`src/rtl/fir_sample_feeder_if.sv`:
```
// Sample-feeder control/data bundle: memory write port,
// run control in, filter-side sample stream out.
interface fir_sample_feeder_if #(
    parameter int DATA_W = 8,
    parameter int ADDR_W = 8
);
    logic              wr_en;
    logic [ADDR_W-1:0] wr_addr;
    logic [DATA_W-1:0] wr_data;
    logic              start;
    logic              loop_en;
    logic              stall;
    logic [DATA_W-1:0] x_n;
    logic              x_valid;
    logic [ADDR_W-1:0] sample_idx;
    logic              busy;
    logic              done;

    modport master (
        output wr_en, wr_addr, wr_data,
        output start, loop_en, stall,
        input  x_n, x_valid, sample_idx,
        input  busy, done
    );

    modport slave (
        input  wr_en, wr_addr, wr_data,
        input  start, loop_en, stall,
        output x_n, x_valid, sample_idx,
        output busy, done
    );
endinterface

```
`src/rtl/fir_sample_feeder.sv`:
```
// Streams a preloaded sample memory into the FIR x_n input,
// one sample per clock, with stall, loop and done pulse.
module fir_sample_feeder #(
    parameter int DATA_W = 8,
    parameter int DEPTH  = 256,
    parameter int ADDR_W = 8
) (
    input logic              clk,
    input logic              rstn,
    fir_sample_feeder_if.slave bus
);
    typedef enum logic [1:0] {
        IDLE = 2'd0,
        RUN  = 2'd1,
        DONE = 2'd2
    } state_t;

    localparam logic [ADDR_W-1:0] LAST = ADDR_W'(DEPTH - 1);

    logic [DATA_W-1:0] mem [DEPTH];
    state_t            state;
    logic [ADDR_W-1:0] rd_addr;

    // Sample memory write port; contents survive reset.
    always_ff @(posedge clk) begin
        if (bus.wr_en) begin
            mem[bus.wr_addr] <= bus.wr_data;
        end
    end

    // Run FSM with registered stream outputs; a same-cycle
    // write to rd_addr is not seen here (old data wins).
    always_ff @(posedge clk or negedge rstn) begin
        if (!rstn) begin
            state          <= IDLE;
            rd_addr        <= '0;
            bus.x_n        <= '0;
            bus.x_valid    <= 1'b0;
            bus.sample_idx <= '0;
            bus.busy       <= 1'b0;
            bus.done       <= 1'b0;
        end else begin
            unique case (state)
                IDLE: begin
                    bus.x_n     <= '0;
                    bus.x_valid <= 1'b0;
                    bus.done    <= 1'b0;
                    bus.busy    <= 1'b0;
                    if (bus.start) begin
                        state    <= RUN;
                        rd_addr  <= '0;
                        bus.busy <= 1'b1;
                    end
                end
                RUN: begin
                    if (!bus.stall) begin
                        bus.x_n        <= mem[rd_addr];
                        bus.x_valid    <= 1'b1;
                        bus.sample_idx <= rd_addr;
                        rd_addr        <= rd_addr + 1'b1;
                        if (rd_addr == LAST && !bus.loop_en) begin
                            state    <= DONE;
                            bus.busy <= 1'b0;
                        end
                    end
                end
                DONE: begin
                    bus.x_n     <= '0;
                    bus.x_valid <= 1'b0;
                    bus.done    <= 1'b1;
                    bus.busy    <= 1'b0;
                    state       <= IDLE;
                end
                default: begin
                    state       <= IDLE;
                    bus.x_n     <= '0;
                    bus.x_valid <= 1'b0;
                    bus.done    <= 1'b0;
                    bus.busy    <= 1'b0;
                end
            endcase
        end
    end
endmodule

```
`src/flat_wrapper.sv`:
```
// flat-port wrapper written by rule: the top's interface ports become plain ports
module fir_sample_feeder_flat 
#(
    parameter int DATA_W = 8,
    parameter int DEPTH  = 256,
    parameter int ADDR_W = 8
)
  (clk, rstn, bus_wr_en, bus_wr_addr, bus_wr_data, bus_start, bus_loop_en, bus_stall, bus_x_n, bus_x_valid, bus_sample_idx, bus_busy, bus_done);
  fir_sample_feeder_if #(.DATA_W(DATA_W), .ADDR_W(ADDR_W)) bus_i ();
  input logic clk;
  input logic rstn;
  input wire logic [$bits(bus_i.wr_en)-1:0] bus_wr_en;
  input wire logic [$bits(bus_i.wr_addr)-1:0] bus_wr_addr;
  input wire logic [$bits(bus_i.wr_data)-1:0] bus_wr_data;
  input wire logic [$bits(bus_i.start)-1:0] bus_start;
  input wire logic [$bits(bus_i.loop_en)-1:0] bus_loop_en;
  input wire logic [$bits(bus_i.stall)-1:0] bus_stall;
  output wire logic [$bits(bus_i.x_n)-1:0] bus_x_n;
  output wire logic [$bits(bus_i.x_valid)-1:0] bus_x_valid;
  output wire logic [$bits(bus_i.sample_idx)-1:0] bus_sample_idx;
  output wire logic [$bits(bus_i.busy)-1:0] bus_busy;
  output wire logic [$bits(bus_i.done)-1:0] bus_done;
  assign bus_i.wr_en = bus_wr_en;
  assign bus_i.wr_addr = bus_wr_addr;
  assign bus_i.wr_data = bus_wr_data;
  assign bus_i.start = bus_start;
  assign bus_i.loop_en = bus_loop_en;
  assign bus_i.stall = bus_stall;
  assign bus_x_n = bus_i.x_n;
  assign bus_x_valid = bus_i.x_valid;
  assign bus_sample_idx = bus_i.sample_idx;
  assign bus_busy = bus_i.busy;
  assign bus_done = bus_i.done;
  fir_sample_feeder #(.DATA_W(DATA_W), .DEPTH(DEPTH), .ADDR_W(ADDR_W)) u_core (.clk(clk), .rstn(rstn), .bus(bus_i));
endmodule
```
`config.mk`:
```
export PLATFORM = ihp-sg13g2
export DESIGN_NAME = fir_sample_feeder_flat
export DESIGN_NICKNAME = d
export VERILOG_FILES = /design/src/rtl/fir_sample_feeder_if.sv /design/src/rtl/fir_sample_feeder.sv /design/src/flat_wrapper.sv
export SDC_FILE = /design/constraint.sdc
export NUM_CORES = 2
export LEC_CHECK = 0
export BUFFER_PORTS_ARGS = -buffer_cell sg13g2_buf_4
export CAP_MARGIN = 20
export CORE_MARGIN = 24
export CORE_UTILIZATION = 50
export CTS_CLUSTER_SIZE = 8
export DETAILED_ROUTE_END_ITERATION = 8
export PLACE_DENSITY = 0.72
export SETUP_SLACK_MARGIN = 0.3
export SYNTH_ARGS = -nofsm -noshare
export SYNTH_HDL_FRONTEND = slang
export SYNTH_SLANG_ARGS = --single-unit
```
`constraint.sdc`:
```
create_clock -name clk -period 1.9 [get_ports clk]
set_input_delay 0.38 -clock clk [delete_from_list [all_inputs] [get_ports clk]]
set_output_delay 0.38 -clock clk [all_outputs]
set_load 0.005 [all_outputs]
```
======== Word-level counts from Yosys, hierarchy flattened ========
Memories as Yosys holds them, arrays and structs flattened.
Cells that the tools add are included.
word-level totals
  memories ................................ 1
  output and inout port bits .............. 19
  register bits after elaboration ......... 29
  word-level logic and storage cells ...... 42
  bits in writable memories ............... 2048
memory list
  name        depth  width  rd ports  clocked after memory_dff  wr ports  line                     RTL
  u_core.mem  256    8      1         0                         1         fir_sample_feeder.sv:20  logic [DATA_W-1:0] mem [DEPTH];
cells by class
  bitwise logic cells ..................... 1
  multiplexer cells ....................... 18
  equality and inequality tests ........... 6
  reductions and logical operators ........ 8
  $add $sub $neg .......................... 1
operators by type and width
  operator                                               count
  two-way mux 8 bit                                      4
  case mux 8 bit (2 select lines)                        1
  adder 8 x 1 -> 8 bit, second input constant            1
  == test 8 bit, second input constant                   1
  two-way mux 1 bit                                      7
  two-way mux 2 bit                                      3
  AND reduction 3 bit                                    2
  inequality test 2 bit, second input constant           2
  case mux 1 bit (2 select lines)                        2
  case mux 2 bit (2 select lines)                        1
  AND reduction 2 bit                                    2
  == test 2 x 1 -> 1 bit, second input constant          1
  == test 2 bit, second input constant                   1
  logical NOT 2 bit                                      1
  inequality test 2 x 1 -> 1 bit, second input constant  1
  nonzero test 2 bit                                     1
  logical AND 1 bit                                      1
  logical NOT 1 bit                                      1
  inverter 1 bit                                         1

======== Logic depth before layout (Yosys ltp) ========
  word-level depth ........................ 5
  gate-level depth with buffers ........... 11
  depth with buffers taken out ............ 7

======== Least setup slack after synthesis ========
Ideal clock, no wire load.
  kind .................................... register -> register
  start point ............................. register u_core.rd_addr[0]
  end point ............................... register u_core.bus.x_n[7] (netlist name)
  arrival ................................. 1.300 ns
  setup slack ............................. 0.465 ns
  period minus slack after synthesis ...... 1.435 ns
  stages on the path, launching flop included .. 10
  data required time ...................... 1.765 ns
  cells stage by stage .................... dfrbpq_1 > buf_16 > buf_16 > buf_16 > buf_16 > mux4_1 > mux4_1 > mux2_1 > a221oi_1 > nand4_1
between the ends
  longest elaborated chain between the ends .. 3
ends and longest elaborated chain
  element                    line                     RTL
  start: declaration         fir_sample_feeder.sv:22  logic [ADDR_W-1:0] rd_addr;
  start signal: assignment   fir_sample_feeder.sv:60  rd_addr <= rd_addr + 1'b1;
  memory read (256 x 8 bit)  n/a
  two-way mux 8 bit          fir_sample_feeder.sv:56  if (!bus.stall) begin
  two-way mux 8 bit          fir_sample_feeder.sv:43  unique case (state)
No other way between the ends. The select of a mux whose other input is x is not followed.
A chain may end at the register's enable or synchronous reset.

======== Worst setup path after layout ========
  start point ............................. register u_core.rd_addr[0]
  end point ............................... register u_core.bus.x_n[5] (netlist name)
between the ends
  longest elaborated chain between the ends .. 3
ends and longest elaborated chain
  element                    line
  memory read (256 x 8 bit)  n/a
  two-way mux 8 bit          fir_sample_feeder.sv:56
  two-way mux 8 bit          fir_sample_feeder.sv:43
No other way between the ends. The select of a mux whose other input is x is not followed.

==> metrics <==
flops & latches, synth=2077; top_reg_cell synth=dfrbpq_1; Die ar.=~420000 sq um; Initial Util=0.504; H-Tree Depth=6; crit-path max FO=6; Final HPWL DP=between 200000 and 300000 um; Remaining Overflow, GRT=0; CTS buffer count=341; antenna viol nets, final=0; Metal3 Track Usage GR=0.187; Comb power frac=0.185; crit-path cells=buf_16 -> buf_16 -> buf_2 -> buf_8 -> mux4_1 -> mux4_1 -> buf_4 -> mux4_1 -> o21ai_1 -> buf_2 -> nand4_1; Cell Area, Synth=around 180000 sq um; wire per inst=just over 40 um; Hold/Removal Path Class=in -> async; Worst R2R Setup Slack=-0.18 ns; P&R area growth vs syn=19.6%; Metal2 usage=0.276; internal power=around 100000 uW; Ports=41; FILL cells=between 15000 and 20000; setup TNS=-0.834 ns; MaxCap Viol Count=0; CTS Sinks=2077; Chip Height=between 600 and 700 um; register area share after synthesis=0.563; share of cells above drive strength 1=0.122; placed inst area=about 200000 sq um; FF-to-FF End=u_core.bus.x_n[5]$_DFFE_PN0P_; failing checks=max-fanout violations, negative setup slack; Simple-Gate Fraction of Synth Area=0.0318; worst slew pin tran=0.493 ns; worst skew pair latency=around 0.47 ns; Post-Syn Instances=6553; part of the cycle the worst path needs=1.09; CTS clk-pin slew, worst paths=0.02 ns; worst reg2reg path depth=11; PnR worst setup slack=-0.177 ns; cell area after layout=about 220000 sq um; Fin. Hold Viols=0; Yosys top cell by area=dfrbpq_1; Post-Route Utilization=0.602; CTS tree=done; power density over the cells=~590 nW/um^2; count leader, synth=mux2_1; syn avg cell area=27.6 sq um; mux cell area share after synthesis=0.318; total routed wirelength=around 390000 um; DRC=0; Compound-Gate Fraction of Synth Area=0.0206; # port buffers=40; Clock power frac=0.319; post-synthesis xor/xnor area fraction=0; Synth top area share=0.563; Tapcells=0; pin count of the biggest net entering global routing=17; CTS max path bufs=4; Sw Share=0.197; Row Count=between 150 and 200; DR vias=~60000; Startpoint Class=flop; Initial DRC Count=between 3000 and 4000; Top Usage Layer GRT=Metal2; CP Class=reg -> reg; GRT Metal4 Usage=0.00348; Nets=between 9000 and 10000; worst path required time=2.22 ns; initial antenna violation count=7; worst vdd ir=between 0.015 and 0.02 V; RSZ-0062 raised after global routing=yes; clk_skew=around 0.023 ns; Ys Warns=1; Max-slew headroom=0.804; reg2reg start=u_core.rd_addr[0]$_DFFE_PN0P_; clock root buffer=buf_16; LEAKAGE=10.6 uW; CP max stage cell=o21ai_1; Max Slew Vio Count=0; Synth cell types=39; Worst Setup End Kind=flop; minimum clock period=between 2 and 2.5 ns; Die W=approximately 650 um; outcome=complete, but fails checks; vias in the first global route=~64000; Largest stage delay, worst path=0.32 ns; Peak Freq=481 MHz; critical path arrival=roughly 2.4 ns; Area contributors post-synth=dfrbpq_1, mux2_1, mux4_1, buf_4, buf_8; Reg power frac=0.496; Psw=between 20000 and 30000 uW; Core Region=359000 sq um; Post-synth top cells=mux2_1, dfrbpq_1, mux4_1; Via-to-Cell Ratio=around 6.3; most frequent CP cell=mux4_1; largest family of logic cells by synthesized area=multiplexers; Placer Congestion=between 0.5 and 0.6; First-pass DRT Iterations=5; final setup fails=8; first-pass GRT wire length=between 500000 and 600000 um; GRT Util Overall=0.115; max-fanout violation count=2
## cell usage in the layout (no fill, tap or decap), types with 5 or more instances in the layout
cell / instances
a21o_1: 13
a21oi_1: 59
a21oi_2: 8
a221oi_1: 48
a22oi_1: 110
and2_1: 32
buf_1: 626
buf_16: 383
buf_2: 326
buf_4: 206
buf_8: 187
dfrbpq_1: 2074
inv_1: 11
mux2_1: 2104
mux4_1: 509
nand2_1: 142
nand2_2: 9
nand2b_1: 101
nand3_1: 48
nand4_1: 13
nor2_1: 245
nor2_2: 7
nor2b_1: 22
nor3_1: 11
nor3_2: 9
nor4_1: 8
nor4_2: 5
o21ai_1: 116
or2_1: 11
tiehi: 2048
## flip-flops by register name (all words and copies together) (netlist names)
name and flops:
u_core.rd_addr 8, u_core.bus.done 1, u_core.bus.x_valid 1, u_core.bus.x_n 8, u_core.bus.busy 1, u_core.state 2
u_core.mem 2048, u_core.bus.sample_idx 8
## cells by family after synthesis
logic type | Yosys count
AOI/OAI and AO/OA | 354
buffers and inverters | 822
DFF | 2077
muxes | 2613
other | 1
and+or+nand+nor | 686
## what timing repair did
| item | 4_1_cts | 5_1_grt |
|---|---|---|
| endpoints found under the hold margin | 1 | 1 |
| setup buffers | 14 | 12 |
| resized for setup | 67 | 43 |
| setup endpoints to repair | 17 | 13 |
| pin swaps | 18 | 27 |
| hold buffers | 1 | 1 |
## cell type report
| type | count | area, sq um | area share |
|---|---|---|---|
| Inverter | 15 | 98.0 | 0.000453 |
| Multi-Input combinational cell | 3653 | 67200 | 0.311 |
| Clock buffer | 353 | 16000 | 0.0741 |
| Antenna cell | 3 | 16.3 | 0.0000755 |
| Clock inverter | 2 | 12.7 | 0.0000587 |
| Sequential cell | 2077 | 102000 | 0.471 |
| Timing Repair Buffer | 1377 | 16300 | 0.0754 |
| Tie cell | 2048 | 14900 | 0.0687 |
## critical path, delay by kind of cell, from the launching register on
kind	cells	cell delay, ns
muxes	3	0.68
buffers and inverters	6	0.65
AOI/OAI and AO/OA	1	0.32
DFF	1	0.21
and+or+nand+nor	1	0.10
## through the flow
| stage | worst slack (ns) | hold slack [ns] | total power [uW] | cells |
|---|---|---|---|---|
| 2_1_floorplan | 0.465 | 0.270 | 80000 | 8600 |
| 3_3_place_gp | -0.279 | 0.280 | 86100 | 9139 |
| 3_5_place_dp | -0.554 | 0.287 | 86300 | 9142 |
| 4_1_cts | -0.146 | 0.00408 | 127000 | 9512 |
| 5_1_grt | -0.177 | 0.00351 | 130000 | 9528 |
| 6_report | -0.177 | 0.187 | 128000 | 9528 |
## worst max path at each step
stage / end / slack [ns] / from
2_1_floorplan: u_core.bus.x_n[7]$_DFFE_PN0P_ / 0.46 / u_core.rd_addr[0]$_DFFE_PN0P_
3_3_place_gp: u_core.bus.x_n[5]$_DFFE_PN0P_ / -0.28 / u_core.rd_addr[1]$_DFFE_PN0P_
3_5_place_dp: u_core.bus.x_n[5]$_DFFE_PN0P_ / -0.55 / u_core.rd_addr[1]$_DFFE_PN0P_
4_1_cts: u_core.bus.x_n[5]$_DFFE_PN0P_ / -0.15 / u_core.rd_addr[0]$_DFFE_PN0P_
5_1_grt: u_core.bus.x_n[5]$_DFFE_PN0P_ / -0.18 / u_core.rd_addr[0]$_DFFE_PN0P_
6_report: u_core.bus.x_n[5]$_DFFE_PN0P_ / -0.18 / u_core.rd_addr[0]$_DFFE_PN0P_
## power groups by stage
stage	Sequential (uW)	Clock, uW	Combinational [uW]
floorplan	63200	0	16800
global placement	63600	0	22500
detailed placement	63700	0	22700
CTS	63200	40700	23100
global route	63400	42300	24600
finish	63200	40700	23600
## metal layers
metal,vias up,routed length [um],part of all wire
Metal5,-,129,0.00033
Metal4,17,11700,0.030
Metal3,1322,173000,0.45
Metal2,29200,203000,0.52
Metal1,30000,-,-
Note: power is estimated with default switching activity, not from simulation.
